===== src/rtl/display_scan_mux.sv =====
// Scan multiplexer for a 4-digit active-low 7-segment display. It steps one digit per
// counter-bit rising edge, blanks between digits, suppresses leading zeros and latches per frame.
module display_scan_mux #(
    parameter int unsigned SCAN_BIT      = 17,
    parameter int unsigned BLANK_CYCLES  = 1024,
    parameter bit          ZERO_SUPPRESS = 1'b1
) (
    input  logic        clk_internal,
    input  logic        reset_n,
    input  logic [17:0] clk_divided,
    input  logic        enable,
    input  logic [15:0] digits_bcd,
    input  logic [3:0]  dp_mask,
    output logic [6:0]  seg,
    output logic        dp,
    output logic [3:0]  digit_sel,
    output logic        frame_done
);

    localparam int unsigned     CntW    = $clog2(BLANK_CYCLES + 1);
    localparam logic [CntW-1:0] CntLast = CntW'(BLANK_CYCLES - 1);
    localparam logic [6:0]      SegOff  = 7'h7F;

    typedef enum logic [1:0] {StIdle, StBlank, StShow} state_e;

    state_e          state_q;
    logic [1:0]      index_q;
    logic [CntW-1:0] blank_cnt_q;
    logic [15:0]     snap_digits_q;
    logic [3:0]      snap_dp_q;
    logic            prev_q;

    logic            tick;
    logic [3:0]      cur_digit;
    logic [3:0]      lead_zero;
    logic            suppress;
    logic [6:0]      show_seg;

    function automatic logic [6:0] decode(input logic [3:0] v);
        logic [6:0] s;
        case (v)
            4'd0:    s = 7'h40;
            4'd1:    s = 7'h79;
            4'd2:    s = 7'h24;
            4'd3:    s = 7'h30;
            4'd4:    s = 7'h19;
            4'd5:    s = 7'h12;
            4'd6:    s = 7'h02;
            4'd7:    s = 7'h78;
            4'd8:    s = 7'h00;
            4'd9:    s = 7'h10;
            default: s = 7'h3F;
        endcase
        return s;
    endfunction

    // The counter wrap to zero is a falling edge, so it never produces a tick.
    assign tick = clk_divided[SCAN_BIT] & ~prev_q;

    always_comb begin
        cur_digit    = snap_digits_q[{index_q, 2'b00} +: 4];
        // lead_zero[i]: digit i and every digit above it are zero; digit 0 is never blanked.
        lead_zero[3] = (snap_digits_q[15:12] == 4'd0);
        lead_zero[2] = lead_zero[3] & (snap_digits_q[11:8] == 4'd0);
        lead_zero[1] = lead_zero[2] & (snap_digits_q[7:4] == 4'd0);
        lead_zero[0] = 1'b0;
        suppress     = ZERO_SUPPRESS & lead_zero[index_q];
        show_seg     = suppress ? SegOff : decode(cur_digit);
    end

    always_ff @(posedge clk_internal) begin
        if (!reset_n) begin
            state_q       <= StIdle;
            index_q       <= 2'd0;
            blank_cnt_q   <= '0;
            snap_digits_q <= 16'h0000;
            snap_dp_q     <= 4'h0;
            prev_q        <= 1'b0;
            seg           <= SegOff;
            dp            <= 1'b1;
            digit_sel     <= 4'hF;
            frame_done    <= 1'b0;
        end else begin
            prev_q     <= clk_divided[SCAN_BIT];
            frame_done <= 1'b0;

            // Outputs follow the state of the previous cycle.
            if (state_q == StShow) begin
                seg       <= show_seg;
                dp        <= ~snap_dp_q[index_q];
                digit_sel <= ~(4'b0001 << index_q);
            end else begin
                seg       <= SegOff;
                dp        <= 1'b1;
                digit_sel <= 4'hF;
            end

            if (!enable) begin
                state_q <= StIdle;
            end else begin
                case (state_q)
                    StIdle: begin
                        state_q       <= StBlank;
                        index_q       <= 2'd0;
                        blank_cnt_q   <= '0;
                        snap_digits_q <= digits_bcd;
                        snap_dp_q     <= dp_mask;
                        frame_done    <= 1'b1;
                    end
                    StBlank: begin
                        if (blank_cnt_q == CntLast) begin
                            state_q <= StShow;
                        end else begin
                            blank_cnt_q <= blank_cnt_q + CntW'(1);
                        end
                    end
                    StShow: begin
                        if (tick) begin
                            state_q     <= StBlank;
                            blank_cnt_q <= '0;
                            index_q     <= index_q + 2'd1;
                            if (index_q == 2'd3) begin
                                snap_digits_q <= digits_bcd;
                                snap_dp_q     <= dp_mask;
                                frame_done    <= 1'b1;
                            end
                        end
                    end
                    default: state_q <= StIdle;
                endcase
            end
        end
    end

endmodule


===== config.mk =====
export PLATFORM = ihp-sg13g2
export DESIGN_NAME = display_scan_mux
export DESIGN_NICKNAME = d
export VERILOG_FILES = /design/src/rtl/display_scan_mux.sv
export SDC_FILE = /design/constraint.sdc
export NUM_CORES = 1
export LEC_CHECK = 0
export ABC_CLOCK_PERIOD_IN_PS = 1600
export BUFFER_PORTS_ARGS = -buffer_cell sg13g2_buf_2
export CAP_MARGIN = 15
export CORE_AREA = 20 20 148 88
export CTS_BUF_LIST = sg13g2_buf_8
export DETAILED_ROUTE_END_ITERATION = 10
export DIE_AREA = 0 0 168 108
export PLACE_DENSITY_LB_ADDON = 0.1
export SYNTH_ARGS = -nofsm -noshare
export SYNTH_HDL_FRONTEND = slang
export SYNTH_SLANG_ARGS = --single-unit

===== constraint.sdc =====
create_clock -name clk_internal -period 1.6 [get_ports clk_internal]
set_clock_uncertainty 0.15 [all_clocks]
set_input_delay 0.24 -clock clk_internal [delete_from_list [all_inputs] [get_ports clk_internal]]
set_output_delay 0.24 -clock clk_internal [all_outputs]
set_load 0.02 [all_outputs]

===== ihp-sg13g2_excerpts/config.mk =====
# Excerpt of ihp-sg13g2/config.mk
# The design's config.mk overrides what is set with ?=.
export DONT_USE_CELLS += \
sg13g2_lgcp_1 \
sg13g2_sighold \
sg13g2_slgcp_1 \
sg13g2_dfrbp_2
export CORE_MARGIN ?= 17.5
export PLACE_DENSITY ?= 0.65
export MIN_ROUTING_LAYER    ?= Metal2
export MAX_ROUTING_LAYER    ?= Metal5

===== ihp-sg13g2_excerpts/tech.lef =====
# Excerpt of ihp-sg13g2/lef/sg13g2_tech.lef
LAYER Metal1
  TYPE ROUTING ;
  DIRECTION HORIZONTAL ;
  PITCH 0.42 ;
  WIDTH 0.16 ;
END Metal1
LAYER Metal2
  TYPE ROUTING ;
  DIRECTION VERTICAL ;
  PITCH 0.48 ;
  WIDTH 0.20 ;
END Metal2
LAYER Metal3
  TYPE ROUTING ;
  DIRECTION HORIZONTAL ;
  PITCH 0.42 ;
  WIDTH 0.20 ;
END Metal3
LAYER Metal4
  TYPE ROUTING ;
  DIRECTION VERTICAL ;
  PITCH 0.48 ;
  WIDTH 0.20 ;
END Metal4
LAYER Metal5
  TYPE ROUTING ;
  DIRECTION HORIZONTAL ;
  PITCH 0.42 ;
  WIDTH 0.20 ;
END Metal5
# Excerpt of ihp-sg13g2/lef/sg13g2_stdcell.lef
SITE CoreSite
  CLASS CORE ;
  SIZE 0.48 BY 3.78 ;
END CoreSite

===== ihp-sg13g2_excerpts/setRC.tcl =====
# Excerpt of ihp-sg13g2/setRC.tcl
# Resistance in kohm and capacitance in pF, per um of wire. Final timing uses extracted values instead.
set_layer_rc -layer Metal2 -resistance 2.53519E-03 -capacitance 1.69121E-04
set_layer_rc -layer Metal3 -resistance 1.54329E-03 -capacitance 1.82832E-04
set_layer_rc -layer Metal4 -resistance 6.31424E-04 -capacitance 1.66454E-04
set_layer_rc -layer Metal5 -resistance 6.84051E-04 -capacitance 8.57431E-05
set_wire_rc -signal -resistance 2.07259E-03 -capacitance 1.73072E-04
set_wire_rc -clock -resistance 2.48603E-03 -capacitance 1.44812E-04

===== ihp-sg13g2_excerpts/cells.lib =====
/* An excerpt, not the whole library; the values are those that the flow read. It holds, for a
   selection of cell families, the type with the most instances after synthesis of the first run.
   Some cells of the worst setup path after synthesis of the first run are included. Delay tables
   are given for some arcs of that path. The other tables are samples, cut to their first index
   points. Everything else is left out. */
/* ihp-sg13g2/lib/sg13g2_stdcell_typ_1p20V_25C.lib */
library (sg13g2_stdcell_typ_1p20V_25C) {
  delay_model : table_lookup;
  capacitive_load_unit (1,pf);
  leakage_power_unit : "1pW";
  time_unit : "1ns";
  voltage_unit : "1V";
  nom_temperature : 25;
  nom_voltage : 1.2;
  operating_conditions (sg13g2_stdcell_typ_1p20V_25C) {
    process : 1;
    temperature : 25;
    voltage : 1.2;
  }
  power_lut_template (POWER_7x7ds1) {
    variable_1 : input_transition_time;
    variable_2 : total_output_net_capacitance;
  }
  lu_table_template (TIMING_DELAY_7x7ds1) {
    variable_1 : input_net_transition;
    variable_2 : total_output_net_capacitance;
  }
  power_lut_template (passive_POWER_7x1ds1) {
    variable_1 : input_transition_time;
  }
  cell (sg13g2_buf_4) {
    area : 14.5152;
    pin (X) {
      direction : "output";
      function : "A";
      timing () {
        related_pin : "A";
        timing_sense : positive_unate;
        timing_type : combinational;
        cell_rise (TIMING_DELAY_7x7ds1) {
          index_1 ("0.0186, 0.0966, 0.174, 0.3294, 0.6408, 1.263, 2.5074");
          index_2 ("0.001, 0.0936, 0.156, 0.2592, 0.432, 0.72, 1.2");
          values ( \
            "0.0708627, 0.146472, 0.190494, 0.262318, 0.382614, 0.582578, 0.915767", \
            "0.112562, 0.189354, 0.233147, 0.305124, 0.425221, 0.625319, 0.958699", \
            "0.142069, 0.221334, 0.264958, 0.336668, 0.456993, 0.657009, 0.989728", \
            "0.186016, 0.270647, 0.313167, 0.384914, 0.504516, 0.704125, 1.03711", \
            "0.250398, 0.343617, 0.387176, 0.458528, 0.576566, 0.774763, 1.10751", \
            "0.343592, 0.452729, 0.497676, 0.567669, 0.685707, 0.882699, 1.21466", \
            "0.476174, 0.609273, 0.659483, 0.731131, 0.84833, 1.04444, 1.3752" \
          );
        }
      }
    }
    pin (A) {
      direction : "input";
      capacitance : 0.00370215;
    }
  }
  cell (sg13g2_dfrbpq_1) {
    area : 48.9888;
    cell_leakage_power : 510.516;
    pin (Q) {
      direction : "output";
      function : "IQ";
    }
    pin (CLK) {
      direction : "input";
      capacitance : 0.00276968;
      internal_power () {
        rise_power (passive_POWER_7x1ds1) {
          index_1 ("0.0186, 0.0966");
          values ( \
            "0.0110468, 0.0106605" \
          );
        }
      }
    }
    pin (D) {
      direction : "input";
      capacitance : 0.00141962;
    }
    pin (RESET_B) {
      direction : "input";
      capacitance : 0.00508666;
    }
    ff (IQ,IQN) {
      clear : "RESET_B'";
      clocked_on : "CLK";
      next_state : "D";
    }
  }
  cell (sg13g2_nand2_1) {
    area : 7.2576;
    cell_leakage_power : 81.2456;
    pin (Y) {
      direction : "output";
      function : "!(A*B)";
    }
    pin (A) {
      direction : "input";
      capacitance : 0.00288593;
    }
    pin (B) {
      direction : "input";
      capacitance : 0.00297812;
    }
  }
  cell (sg13g2_nand2b_1) {
    area : 9.072;
    pin (Y) {
      direction : "output";
      function : "!(!A_N*B)";
      timing () {
        related_pin : "B";
        timing_sense : negative_unate;
        timing_type : combinational;
        cell_fall (TIMING_DELAY_7x7ds1) {
          index_1 ("0.0186, 0.0966, 0.174, 0.3294, 0.6408, 1.263, 2.5074");
          index_2 ("0.001, 0.0234, 0.039, 0.0648, 0.108, 0.18, 0.3");
          values ( \
            "0.0378554, 0.132506, 0.196462, 0.302053, 0.478916, 0.773413, 1.26427", \
            "0.0611691, 0.167966, 0.232847, 0.338875, 0.515902, 0.81089, 1.30158", \
            "0.0754259, 0.198831, 0.266945, 0.37446, 0.551809, 0.846785, 1.33795", \
            "0.0940075, 0.24977, 0.326231, 0.441276, 0.622631, 0.918241, 1.40941", \
            "0.118875, 0.329258, 0.423382, 0.556032, 0.754215, 1.0608, 1.55492", \
            "0.15409, 0.447406, 0.570418, 0.737968, 0.97323, 1.31611, 1.83709", \
            "0.205912, 0.609021, 0.783527, 1.00924, 1.31097, 1.72908, 2.32408" \
          );
        }
      }
    }
    pin (A_N) {
      direction : "input";
      capacitance : 0.00224218;
    }
    pin (B) {
      direction : "input";
      capacitance : 0.00302537;
    }
  }
  cell (sg13g2_o21ai_1) {
    area : 9.072;
    cell_leakage_power : 126.64;
    pin (Y) {
      direction : "output";
      function : "!((A1+A2)*B1)";
      internal_power () {
        related_pin : "B1";
        rise_power (POWER_7x7ds1) {
          index_1 ("0.0186, 0.0966");
          index_2 ("0.001, 0.0234, 0.039");
          values ( \
            "0.00172614, 0.00224959, 0.00224182", \
            "0.00156982, 0.00200902, 0.00204874" \
          );
        }
      }
    }
    pin (A1) {
      direction : "input";
      capacitance : 0.00337155;
    }
    pin (A2) {
      direction : "input";
      capacitance : 0.0033406;
    }
    pin (B1) {
      direction : "input";
      capacitance : 0.00320963;
    }
  }
}

# == The excerpt's cells in the synthesized netlist of the first run ==
# synth_cells_by_type
cell,n,total_area_um2
dfrbpq_1,49,2400.5
nand2_1,39,283.0
o21ai_1,35,317.5
nand2b_1,9,81.6
buf_4,1,14.5
types not in the excerpt (27),131,1375.2
total,264,4472.4

# == Slew, load and delay along the worst setup path after synthesis of the first run ==
# OpenSTA, ideal clock, no wires.
# synth_launch
path_type,input to register
port_arrival_ns,0.2400
# synth_path_arcs
cell,pins,edges,input_transition_ns,fanout,load_pF,cell_delay_ns
nand2b_1,B->Y,rise->fall,0.0000,3,0.0081,0.0615
a21o_1,A2->X,fall->fall,0.0611,1,0.0026,0.1222
buf_2,A->X,fall->fall,0.0267,8,0.0217,0.0927
a221oi_1,A1->Y,fall->rise,0.0459,2,0.0066,0.1668
buf_4,A->X,rise->rise,0.1525,10,0.0288,0.1575
a21o_1,A1->X,rise->rise,0.0508,1,0.0062,0.1119
a21oi_2,A2->Y,rise->fall,0.0410,1,0.0014,0.0497
# synth_capture
arrival_ns,1.0022
required_ns,1.3239
setup_slack_ns,0.3217

==> out/metrics.csv, run 1 <==
metric;value;unit
final_cells;378;
grt.total_usage;6.68;%
final_cell_area;5490;µm²
placement.cell_area;5240;µm²
antenna-diode-count;0;
crit_buf_inv;1;
nNetsFinal;414;
grt_pass1_vias;2316;
critPathRequiredTime;1.50;ns
proportion_of_layout_cells_with_a_drive_suffix_above_1;13.8;%
die_area;18100;µm²
p_leak;195;nW
critPathKind;reg2reg;
hold_slack;0.0793;ns
antenna_left;0;
finalPower;0.00255;W
placementRows;17;
netlist_area;4470;µm²
clk_transition_reported_paths;0.03;ns
hold_bufs_inserted_after_cts;0;
largest_net_degree_at_the_start_of_global_routing;9;
ys_seq_elements;49;
timing.critical_path.arrival;1.35;ns
post_synth.cell_area_avg;16.9;µm²
die_width;168;µm
globalRoute.totalOverflow;0;
status;finished clean;
grt_pass1_wl;13.8;mm
worst-r2r-setup-slack;0.15;ns
clock.fmax;0.689;GHz
power-per-cell-area;464;nW/µm²
layout_worst_path_cycle_share;90.7;%
area.sequential;2400;µm²
timing.critical_path.from_type;register;
max-cap-violations;0;
finalWirelength;8.46;mm
peakVddDrop;0.00827;V
synth_sequential_area_ratio;53.7;%
antenna_violations_before_repair;0;
drt-wirelength-per-cell;22.4;µm
endpoint_kind;register;
cts.sinks;49;
layout.filler_cells;415;
fin_crit;1.45;ns
report.final.hold_viol_count;0;
synth.lib_cells_used.distinct;32;
flow.area_growth_from_synthesis;22.7;%
port_buffers;36;
placed_cells;362;
routed-via-count;2148;
finalSetupTns;0;ns
cpPeakStageDelay;0.24;ns
detail_route.vias_per_cell;5.68;
crit_chain;nand3_1 > nor4_2 > a221oi_1 > buf_1 > a21o_1 > a21oi_1;
detail_route.iter0.violations;101;
max_slew_margin;89.5;%
yosys_warnings;1;
tightest_slew;0.263;ns
drc;0;
drv_slew;0;
critPathSlowestCell;sg13g2_dfrbpq_1;
place_hpwl;6.52;mm
post_cts_resized;0;
htree_num_levels;3;
multi_input_comb_area;1860;µm²
setup_repair_after_global_routing_missed_its_margin;no;
worst-path-max-fanout;8;
critical_path.top_delay_family;simple AND/OR/NAND/NOR gates;
clock-root-buffer;sg13g2_buf_8;
io_pins;54;
nWellTaps;0;
drv_fanout;0;
die-height;108;µm
min_path_type;in2reg;
clk-insertion-delay-late;0.17;ns
synthesized_instance_count;264;
cts-buffers-inserted;9;
cts_buffer_depth;2;
finalSetupViolCount;0;
gp_congestion;0.509;
core-area;8200;µm²
drt_pre_antenna_iters;4;
floorplan.initialDensity;54.5;%
cts_tree;built;
cts_setup_buffers;0;
synth-main-ff-cell;sg13g2_dfrbpq_1;
-- worst paths after layout --
path | from | end | cells past startpoint
worst max-delay path | blank_cnt_q[0]$_SDFFE_PN0P_ | blank_cnt_q[6]$_SDFFE_PN0P_ | 6
worst min-delay path | clk_divided[17] | prev_q$_SDFF_PN0_ | 2
worst min register to register | blank_cnt_q[10]$_SDFFE_PN0P_ | blank_cnt_q[10]$_SDFFE_PN0P_ | 1
worst max register to register | blank_cnt_q[0]$_SDFFE_PN0P_ | blank_cnt_q[6]$_SDFFE_PN0P_ | 6
-- metal layers --
metal / vias up / routed length (µm) / track usage (%)
Metal5: - / 6 / 0
Metal4: 4 / 243 / 0.0990
Metal3: 46 / 4660 / 13.1
Metal2: 956 / 3550 / 13.5
Metal1: 1142 / - / -
-- state kept, by name, summed over array words and instances, names as in the netlist --
signal and cells:
blank_cnt_q 11, digit_sel 4, dp 1, frame_done 1, index_q 2, prev_q 1
seg 7, snap_digits_q 16, snap_dp_q 4, state_q 2
-- metrics by stage --
step	setup slack [ns]	utilization, %
final	0.148	66.9
after global routing	0.0322	66.9
after floorplan	0.322	-
after detailed placement	0.114	63.8
after global placement	0.135	63.8
after CTS	0.169	66.9
-- final cells by class --
class / instances / area share [%]
clock buffers: 9 / 3.87
tie cells: 49 / 6.48
flip-flops and latches: 49 / 43.7
inverters: 12 / 1.19
multi-input cells: 185 / 33.9
repair buffers: 67 / 10.1
clock inverters: 7 / 0.694
-- cells in the final DEF (no fill, tap or decap), types with 7 or more instances in the layout --
cell and n:
sg13g2_buf_1 28, sg13g2_nand2b_1 9, sg13g2_inv_1 19, sg13g2_tiehi 49, sg13g2_nand3_1 7, sg13g2_buf_8 9, sg13g2_nor2_1 10, sg13g2_o21ai_1 35
sg13g2_buf_2 39, sg13g2_nand2_1 39, sg13g2_a21oi_1 30, sg13g2_dfrbpq_1 49
-- cells by family after synthesis --
| family | Yosys count | synth area share [%] |
|---|---|---|
| other | 1 | 0.162 |
| buffers and inverters | 29 | 4.58 |
| AO/OA/AOI/OAI | 77 | 16.7 |
| multiplexers | 6 | 4.67 |
| XOR/XNOR | 1 | 0.325 |
| AND/OR/NAND/NOR | 101 | 19.9 |
| flip-flops | 49 | 53.7 |
-- worst reg2reg max path, stage delays in order (launching register included) --
cell and delay (ns):
sg13g2_dfrbpq_1 0.24, sg13g2_nand3_1 0.21, sg13g2_nor4_2 0.19, sg13g2_a221oi_1 0.13
sg13g2_buf_1 0.19, sg13g2_a21o_1 0.15, sg13g2_a21oi_1 0.07
-- report_power, final --
group	switching, W	total [W]	internal, W
logic	0.0000882	0.000145	0.0000564
clock network	0.000307	0.000734	0.000427
registers	0.0000160	0.00167	0.00165
total	0.000411	0.00255	0.00213
-- synth_stat cells (2+ instances only) --
master / n / share of area [%]
sg13g2_nor3_1: 6 / 1.2
sg13g2_o21ai_1: 35 / 7.1
sg13g2_buf_1: 11 / 1.8
sg13g2_nand3_1: 7 / 1.4
sg13g2_a221oi_1: 3 / 0.97
sg13g2_nor2b_1: 4 / 0.81
sg13g2_nor4_1: 5 / 1.2
sg13g2_or2_1: 3 / 0.61
sg13g2_dfrbpq_1: 49 / 54
sg13g2_nand4_1: 5 / 1.2
sg13g2_nand2_1: 39 / 6.3
sg13g2_a21oi_1: 30 / 6.1
sg13g2_nand3b_1: 3 / 0.85
sg13g2_a21o_1: 6 / 1.7
sg13g2_mux4_1: 5 / 4.3
sg13g2_nand2b_1: 9 / 1.8
sg13g2_buf_2: 5 / 1.0
sg13g2_and2_1: 4 / 0.81
sg13g2_a22oi_1: 2 / 0.49
sg13g2_nor2_1: 10 / 1.6
sg13g2_inv_1: 12 / 1.5
No activity file was read; power rests on OpenSTA's default activity.
==> inputs of run 2 (changes only) <==
--- a/config.mk
+++ b/config.mk
@@ -5,7 +5,7 @@
 export SDC_FILE = /design/constraint.sdc
 export NUM_CORES = 1
 export LEC_CHECK = 0
-export ABC_CLOCK_PERIOD_IN_PS = 1600
+export ABC_CLOCK_PERIOD_IN_PS = 1580
 export BUFFER_PORTS_ARGS = -buffer_cell sg13g2_buf_2
 export CAP_MARGIN = 15
 export CORE_AREA = 20 20 148 88
==> constraint.sdc (replaced) <==
create_clock -name clk_internal -period 1.58 [get_ports clk_internal]
set_clock_uncertainty 0.15 [all_clocks]
set_input_delay 0.237 -clock clk_internal [delete_from_list [all_inputs] [get_ports clk_internal]]
set_output_delay 0.237 -clock clk_internal [all_outputs]
set_load 0.02 [all_outputs]
==> run 2 against run 1 <==
- register-to-register slack worse by 0.05 ns
- final cell count fell by 1.1%
- critical path type unchanged
- critical endpoint is now blank_cnt_q[8]$_SDFFE_PN0P_
- largest cell class unchanged
- highest routed layer unchanged
- die area unchanged
- largest power group unchanged
==> out/metrics.csv, run 2 (synthesized netlist as in run 1, its figures left out) <==
metric;value;unit;change
hold_bufs_inserted_after_cts;0;;unchanged
antenna_violations_before_repair;0;;unchanged
proportion_of_layout_cells_with_a_drive_suffix_above_1;13.6;%;-0.12 points
layout_worst_path_cycle_share;94.0;%;+3.3 points
floorplan.initialDensity;54.5;%;unchanged
total_switching_power;0.000413;W;+0.54%
drv_slew;0;;unchanged
clk-insertion-delay-late;0.17;ns;about the same
flow.area_growth_from_synthesis;22.0;%;
timing.critical_path.arrival;1.39;ns;+0.04 ns
power_frac_seq;65.6;%;about the same
timing.rr.end;blank_cnt_q[8]$_SDFFE_PN0P_;;
final_cell_mix;49 x sg13g2_dfrbpq_1, 49 x sg13g2_tiehi, 39 x sg13g2_nand2_1;;
reg_top3;snap_digits_q x16, blank_cnt_q x11, seg x7;;
die_area;18100;µm²;unchanged
area.sequential;2400;µm²;unchanged
finalSetupTns;0;ns;unchanged
placementRows;17;;unchanged
crit_chain;nand3_1 > nor4_2 > a221oi_1 > buf_1 > a21o_1 > a21oi_2;;
cts_tree;built;;
timing.rr.start;blank_cnt_q[3]$_SDFFE_PN0P_;;
tightest_slew;0.292;ns;+0.0288 ns
nNetsFinal;410;;-0.97%
power.internal;0.00216;W;+1.2%
globalRoute.totalOverflow;0;;unchanged
min_path_type;in2reg;;
cts_buffer_depth;2;;unchanged
peakVddDrop;0.00420;V;-49%
placement.setup.worst_slack;0.137;ns;+0.0235 ns
fin_crit;1.49;ns;+0.0336 ns
drv_fanout;0;;unchanged
die-height;108;µm;unchanged
finalSetupViolCount;0;;unchanged
postLayoutCoreUtil;66.5;%;-0.38 points
place_hpwl;6.53;mm;+0.22%
drt_pre_antenna_iters;4;;unchanged
grt_pass1_vias;2252;;-2.8%
hold_slack;0.0700;ns;-0.00934 ns
critPathSlowestCell;sg13g2_nand3_1;;
detail_route.vias_per_cell;5.51;;-3.0%
port_buffers;36;;unchanged
gp_congestion;0.510;;+0.12%
timing.reg2reg.worst_path_depth;6;;unchanged
setup_repair_after_global_routing_missed_its_margin;no;;
critPathRequiredTime;1.48;ns;-0.02 ns
pwr-share-clk;28.8;%;about the same
detail_route.iter0.violations;132;;+31%
die_width;168;µm;unchanged
nWellTaps;0;;unchanged
layout.filler_cells;417;;+0.48%
grt_pass1_wl;13.5;mm;-2.2%
endpoint_kind;register;;
cts_setup_buffers;0;;unchanged
timing.critical_path.from_type;register;;
largest_net_degree_at_the_start_of_global_routing;9;;unchanged
power-per-cell-area;472;nW/µm²;+1.7%
p_leak;195;nW;about the same
drt-wirelength-per-cell;21.8;µm;-2.6%
cts-buffers-inserted;9;;unchanged
crit_end;blank_cnt_q[8]$_SDFFE_PN0P_;;
clock.fmax;0.673;GHz;-2.3%
drc;0;;unchanged
critPathKind;reg2reg;;
worst-r2r-setup-slack;0.09;ns;-0.05 ns
cpPeakStageDelay;0.28;ns;+0.04 ns
crit_path_start;blank_cnt_q[3]$_SDFFE_PN0P_;;
htree_num_levels;3;;unchanged
multi_input_comb_area;1860;µm²;unchanged
largest_register_ff_count;16;;unchanged
io_pins;54;;unchanged
finalWirelength;8.15;mm;-3.7%
antenna_left;0;;unchanged
layout_setup_ws;0.0945;ns;-0.0536 ns
reg_with_most_ffs;snap_digits_q;;
max_slew_margin;88.4;%;-1.1 points
max-cap-violations;0;;unchanged
clk_transition_reported_paths;0.03;ns;about the same
report.final.hold_viol_count;0;;unchanged
post_cts_resized;0;;unchanged
clock-root-buffer;sg13g2_buf_8;;
comb_power_share;5.6;%;about the same
antenna-diode-count;0;;unchanged
status;finished clean;;
switching_share;16.1;%;-0.089 points
grt.total_usage;6.43;%;-0.24 points
cts.sinks;49;;unchanged
routed-via-count;2062;;-4.0%
worst-path-max-fanout;5;;-3
core-area;8200;µm²;unchanged
-- run 2: cell types whose count changed in the layout (fill, tap and decap cells not counted), sizes merged --
cell  previous run  this run
buf             76        72
-- run 2: routing by layer --
layer	share of wire (%)	routed length [µm]	GRT usage [%]	up-vias
Metal2	44	3620	13.6	898
Metal4	1.0	82	0	2
Metal3	54	4440	12.2	30
Metal5	0.086	7	0	-
Metal1	-	-	-	1132
-- run 2: worst min-delay path by stage --
stage,from,to,slack (ns),cells after the start
after global placement,blank_cnt_q[10]$_SDFFE_PN0P_,blank_cnt_q[10]$_SDFFE_PN0P_,0.14,1
after floorplan,blank_cnt_q[10]$_SDFFE_PN0P_,blank_cnt_q[10]$_SDFFE_PN0P_,0.12,1
final,clk_divided[17],prev_q$_SDFF_PN0_,0.07,2
after global routing,clk_divided[17],prev_q$_SDFF_PN0_,0.06,2
after CTS,clk_divided[17],prev_q$_SDFF_PN0_,0.06,2
after detailed placement,blank_cnt_q[10]$_SDFFE_PN0P_,blank_cnt_q[10]$_SDFFE_PN0P_,0.14,1
-- run 2: stage by stage --
stage               cell area, µm²  power [W]  std cells
floorplan                     4820    0.00179        312
global placement              5210    0.00184        358
detailed placement            5210    0.00184        358
CTS                           5460    0.00259        374
global route                  5460    0.00266        374
finish                        5460    0.00257        374
-- run 2: worst max-delay path: cells and delay by family, from the launching register on --
kind / cells / cell delay, ns
and+or+nand+nor: 2 / 0.49
AOI/OAI and AO/OA: 3 / 0.36
DFF: 1 / 0.22
buffers and inverters: 1 / 0.16
-- run 2: power groups by stage --
stage	combinational, W	sequential [W]	clock, W
final	0.000143	0.00169	0.000742
after global routing	0.000161	0.00169	0.000813
after CTS	0.000140	0.00169	0.000758
after detailed placement	0.000140	0.00170	0
after global placement	0.000136	0.00170	0
after floorplan	0.0000922	0.00170	0
-- run 2: area by class of cell --
| type | instances | area share [%] |
|---|---|---|
| Timing Repair Buffer | 63 | 9.64 |
| Tie cell | 49 | 6.52 |
| Sequential cell | 49 | 44.0 |
| Multi-Input combinational cell | 185 | 34.1 |
| Clock buffer | 9 | 3.89 |
| Inverter | 12 | 1.20 |
| Clock inverter | 7 | 0.698 |
==> inputs of run 3 (changes only) <==
==> constraint.sdc (replaced) <==
create_clock -name clk_internal -period 1.58 [get_ports clk_internal]
set_clock_uncertainty 0.15 [all_clocks]
set_input_delay 0.079 -clock clk_internal [delete_from_list [all_inputs] [get_ports clk_internal]]
set_output_delay 0.079 -clock clk_internal [all_outputs]
set_load 0.02 [all_outputs]
==> run 3 against run 2 <==
- final cell count rose by 7.2%
- final area rose by 7.8%
- worst hold slack improved by 0.080 ns
- clock power barely moved
- sequential cell count did not move
- critical path depth rose by 2
- clock-buffer cell count did not move
- via count rose by 6.3%
- die area did not move
- first-iteration DRC count fell by 29%
- critical path type is now in2reg
==> out/metrics.csv, run 3 (synthesized netlist as in run 1, its figures left out) <==
metric;value;unit;change
status;finished clean;;
nNetsFinal;437;;+6.6%
min_delay_path_depth;1;;-1
clk_transition_reported_paths;0.03;ns;about the same
detail_route.vias_per_cell;5.47;;-0.85%
cts-buffers-inserted;9;;unchanged
max_slew_margin;88.7;%;+0.34 points
die-height;108;µm;unchanged
clock.fmax;0.664;GHz;-1.3%
antenna_violations_before_repair;0;;unchanged
proportion_of_layout_cells_with_a_drive_suffix_above_1;13.2;%;-0.42 points
globalRoute.totalOverflow;0;;unchanged
finalWirelength;8.62;mm;+5.8%
critPathRequiredTime;1.49;ns;about the same
drt_pre_antenna_iters;4;;unchanged
reg_with_most_ffs;snap_digits_q;;
cts_buffer_depth;2;;unchanged
reg_top3;snap_digits_q x16, blank_cnt_q x11, seg x7;;
largest_net_degree_at_the_start_of_global_routing;9;;unchanged
drt-wirelength-per-cell;21.5;µm;-1.3%
grt.total_usage;6.59;%;+0.16 points
nWellTaps;0;;unchanged
port_buffers;36;;unchanged
worst-path-max-fanout;5;;unchanged
htree_num_levels;3;;unchanged
multi_input_comb_area;1860;µm²;+0.20%
finalSetupViolCount;0;;unchanged
layout_setup_ws;0.0749;ns;-0.0196 ns
gp_congestion;0.510;;about the same
holdCritStartpoint;blank_cnt_q[10]$_SDFFE_PN0P_;;
grt_pass1_vias;2340;;+3.9%
placement.setup.worst_slack;0.157;ns;+0.0192 ns
peakVddDrop;0.00406;V;-3.3%
antenna_left;0;;unchanged
cts_tree;built;;
power-per-cell-area;444;nW/µm²;-5.9%
antenna-diode-count;0;;unchanged
detail_route.iter0.violations;94;;-29%
flow.area_growth_from_synthesis;31.5;%;
layout_worst_path_cycle_share;95.3;%;+1.2 points
timing.reg2reg.worst_path_depth;6;;unchanged
cts_setup_buffers;0;;unchanged
clk-insertion-delay-late;0.17;ns;about the same
min_path_type;reg2reg;;
endpoint_kind;register;;
io_pins;54;;unchanged
hold_end;blank_cnt_q[10]$_SDFFE_PN0P_;;
drv_slew;0;;unchanged
critPathKind;in2reg;;
area.sequential;2400;µm²;unchanged
finalSetupTns;0;ns;unchanged
layout.filler_cells;393;;-5.8%
cts.sinks;49;;unchanged
report.final.hold_viol_count;0;;unchanged
place_hpwl;6.49;mm;-0.63%
die_area;18100;µm²;unchanged
worst-r2r-setup-slack;0.15;ns;+0.06 ns
p_leak;180;nW;-7.9%
core-area;8200;µm²;unchanged
clock-root-buffer;sg13g2_buf_8;;
timing.critical_path.arrival;1.41;ns;+0.02 ns
largest_register_ff_count;16;;unchanged
grt_pass1_wl;13.8;mm;+2.2%
fin_crit;1.51;ns;+0.0196 ns
setup_repair_after_global_routing_missed_its_margin;no;;
timing.rr.start;blank_cnt_q[0]$_SDFFE_PN0P_;;
routed-via-count;2192;;+6.3%
max-cap-violations;0;;unchanged
drc;0;;unchanged
die_width;168;µm;unchanged
floorplan.initialDensity;54.5;%;unchanged
drv_fanout;0;;unchanged
timing.critical_path.from_type;input port;;
placementRows;17;;unchanged
final_cell_mix;49 x sg13g2_dfrbpq_1, 49 x sg13g2_tiehi, 39 x sg13g2_nand2_1;;
tightest_slew;0.283;ns;-0.00844 ns
timing.rr.end;blank_cnt_q[9]$_SDFFE_PN0P_;;
-- run 3: per-stage QoR --
step | instance area (µm²) | hold slack [ns] | instances | total power (W) | util, %
after global routing | 5880 | 0.174 | 401 | 0.00269 | 71.7
after global placement | 5250 | 0.0878 | 362 | 0.00184 | 64.0
final | 5880 | 0.150 | 401 | 0.00261 | 71.7
after CTS | 5880 | 0.160 | 401 | 0.00262 | 71.6
after floorplan | 4820 | 0.0155 | 312 | 0.00179 | -
after detailed placement | 5250 | 0.0958 | 362 | 0.00184 | 64.0
-- run 3: how the worst max path moves through the flow --
stage | cells past startpoint | start | to
CTS | 9 | clk_divided[17] | snap_digits_q[8]$_SDFFE_PN0P_
floorplan | 6 | blank_cnt_q[4]$_SDFFE_PN0P_ | blank_cnt_q[8]$_SDFFE_PN0P_
global placement | 8 | index_q[0]$_SDFFE_PN0P_ | snap_digits_q[8]$_SDFFE_PN0P_
finish | 8 | clk_divided[17] | blank_cnt_q[8]$_SDFFE_PN0P_
global route | 9 | clk_divided[17] | snap_digits_q[8]$_SDFFE_PN0P_
detailed placement | 8 | index_q[0]$_SDFFE_PN0P_ | snap_digits_q[8]$_SDFFE_PN0P_
-- run 3: cell type report --
| cell class | instances | share of cell area, % |
|---|---|---|
| flip-flops and latches | 49 | 40.8 |
| repair buffers | 90 | 16.1 |
| clock buffers | 9 | 3.61 |
| inverters | 12 | 1.11 |
| clock inverters | 7 | 0.648 |
| multi-input cells | 185 | 31.7 |
| tie cells | 49 | 6.05 |
-- run 3: worst max-delay path, stage by stage --
cell,delay [ns]
sg13g2_dlygate4sd3_1,0.35
sg13g2_buf_2,0.08
sg13g2_nand2b_1,0.12
sg13g2_a21o_1,0.21
sg13g2_a221oi_1,0.21
sg13g2_buf_1,0.18
sg13g2_a21o_1,0.15
sg13g2_a21oi_2,0.06
-- run 3: report_power, final --
group	total, W	switching (W)	internal, W
sequential	0.00169	0.0000160	0.00167
clock	0.000742	0.000310	0.000432
combinational	0.000180	0.0000936	0.0000864
-- run 3: routing by layer --
layer	routed length [µm]	global-route usage (%)	vias to the layer above	share of wire [%]
Metal1	-	-	1189	-
Metal2	4080	14.3	971	47
Metal3	4480	12.3	32	52
Metal4	71	0	0	0.82
Metal5	0	0	-	0
-- run 3: repair_timing --
item	CTS	global route
hold endpoints to repair	25	0
hold buffers	23	0
gates resized for setup	0	1
setup endpoints to repair	0	4
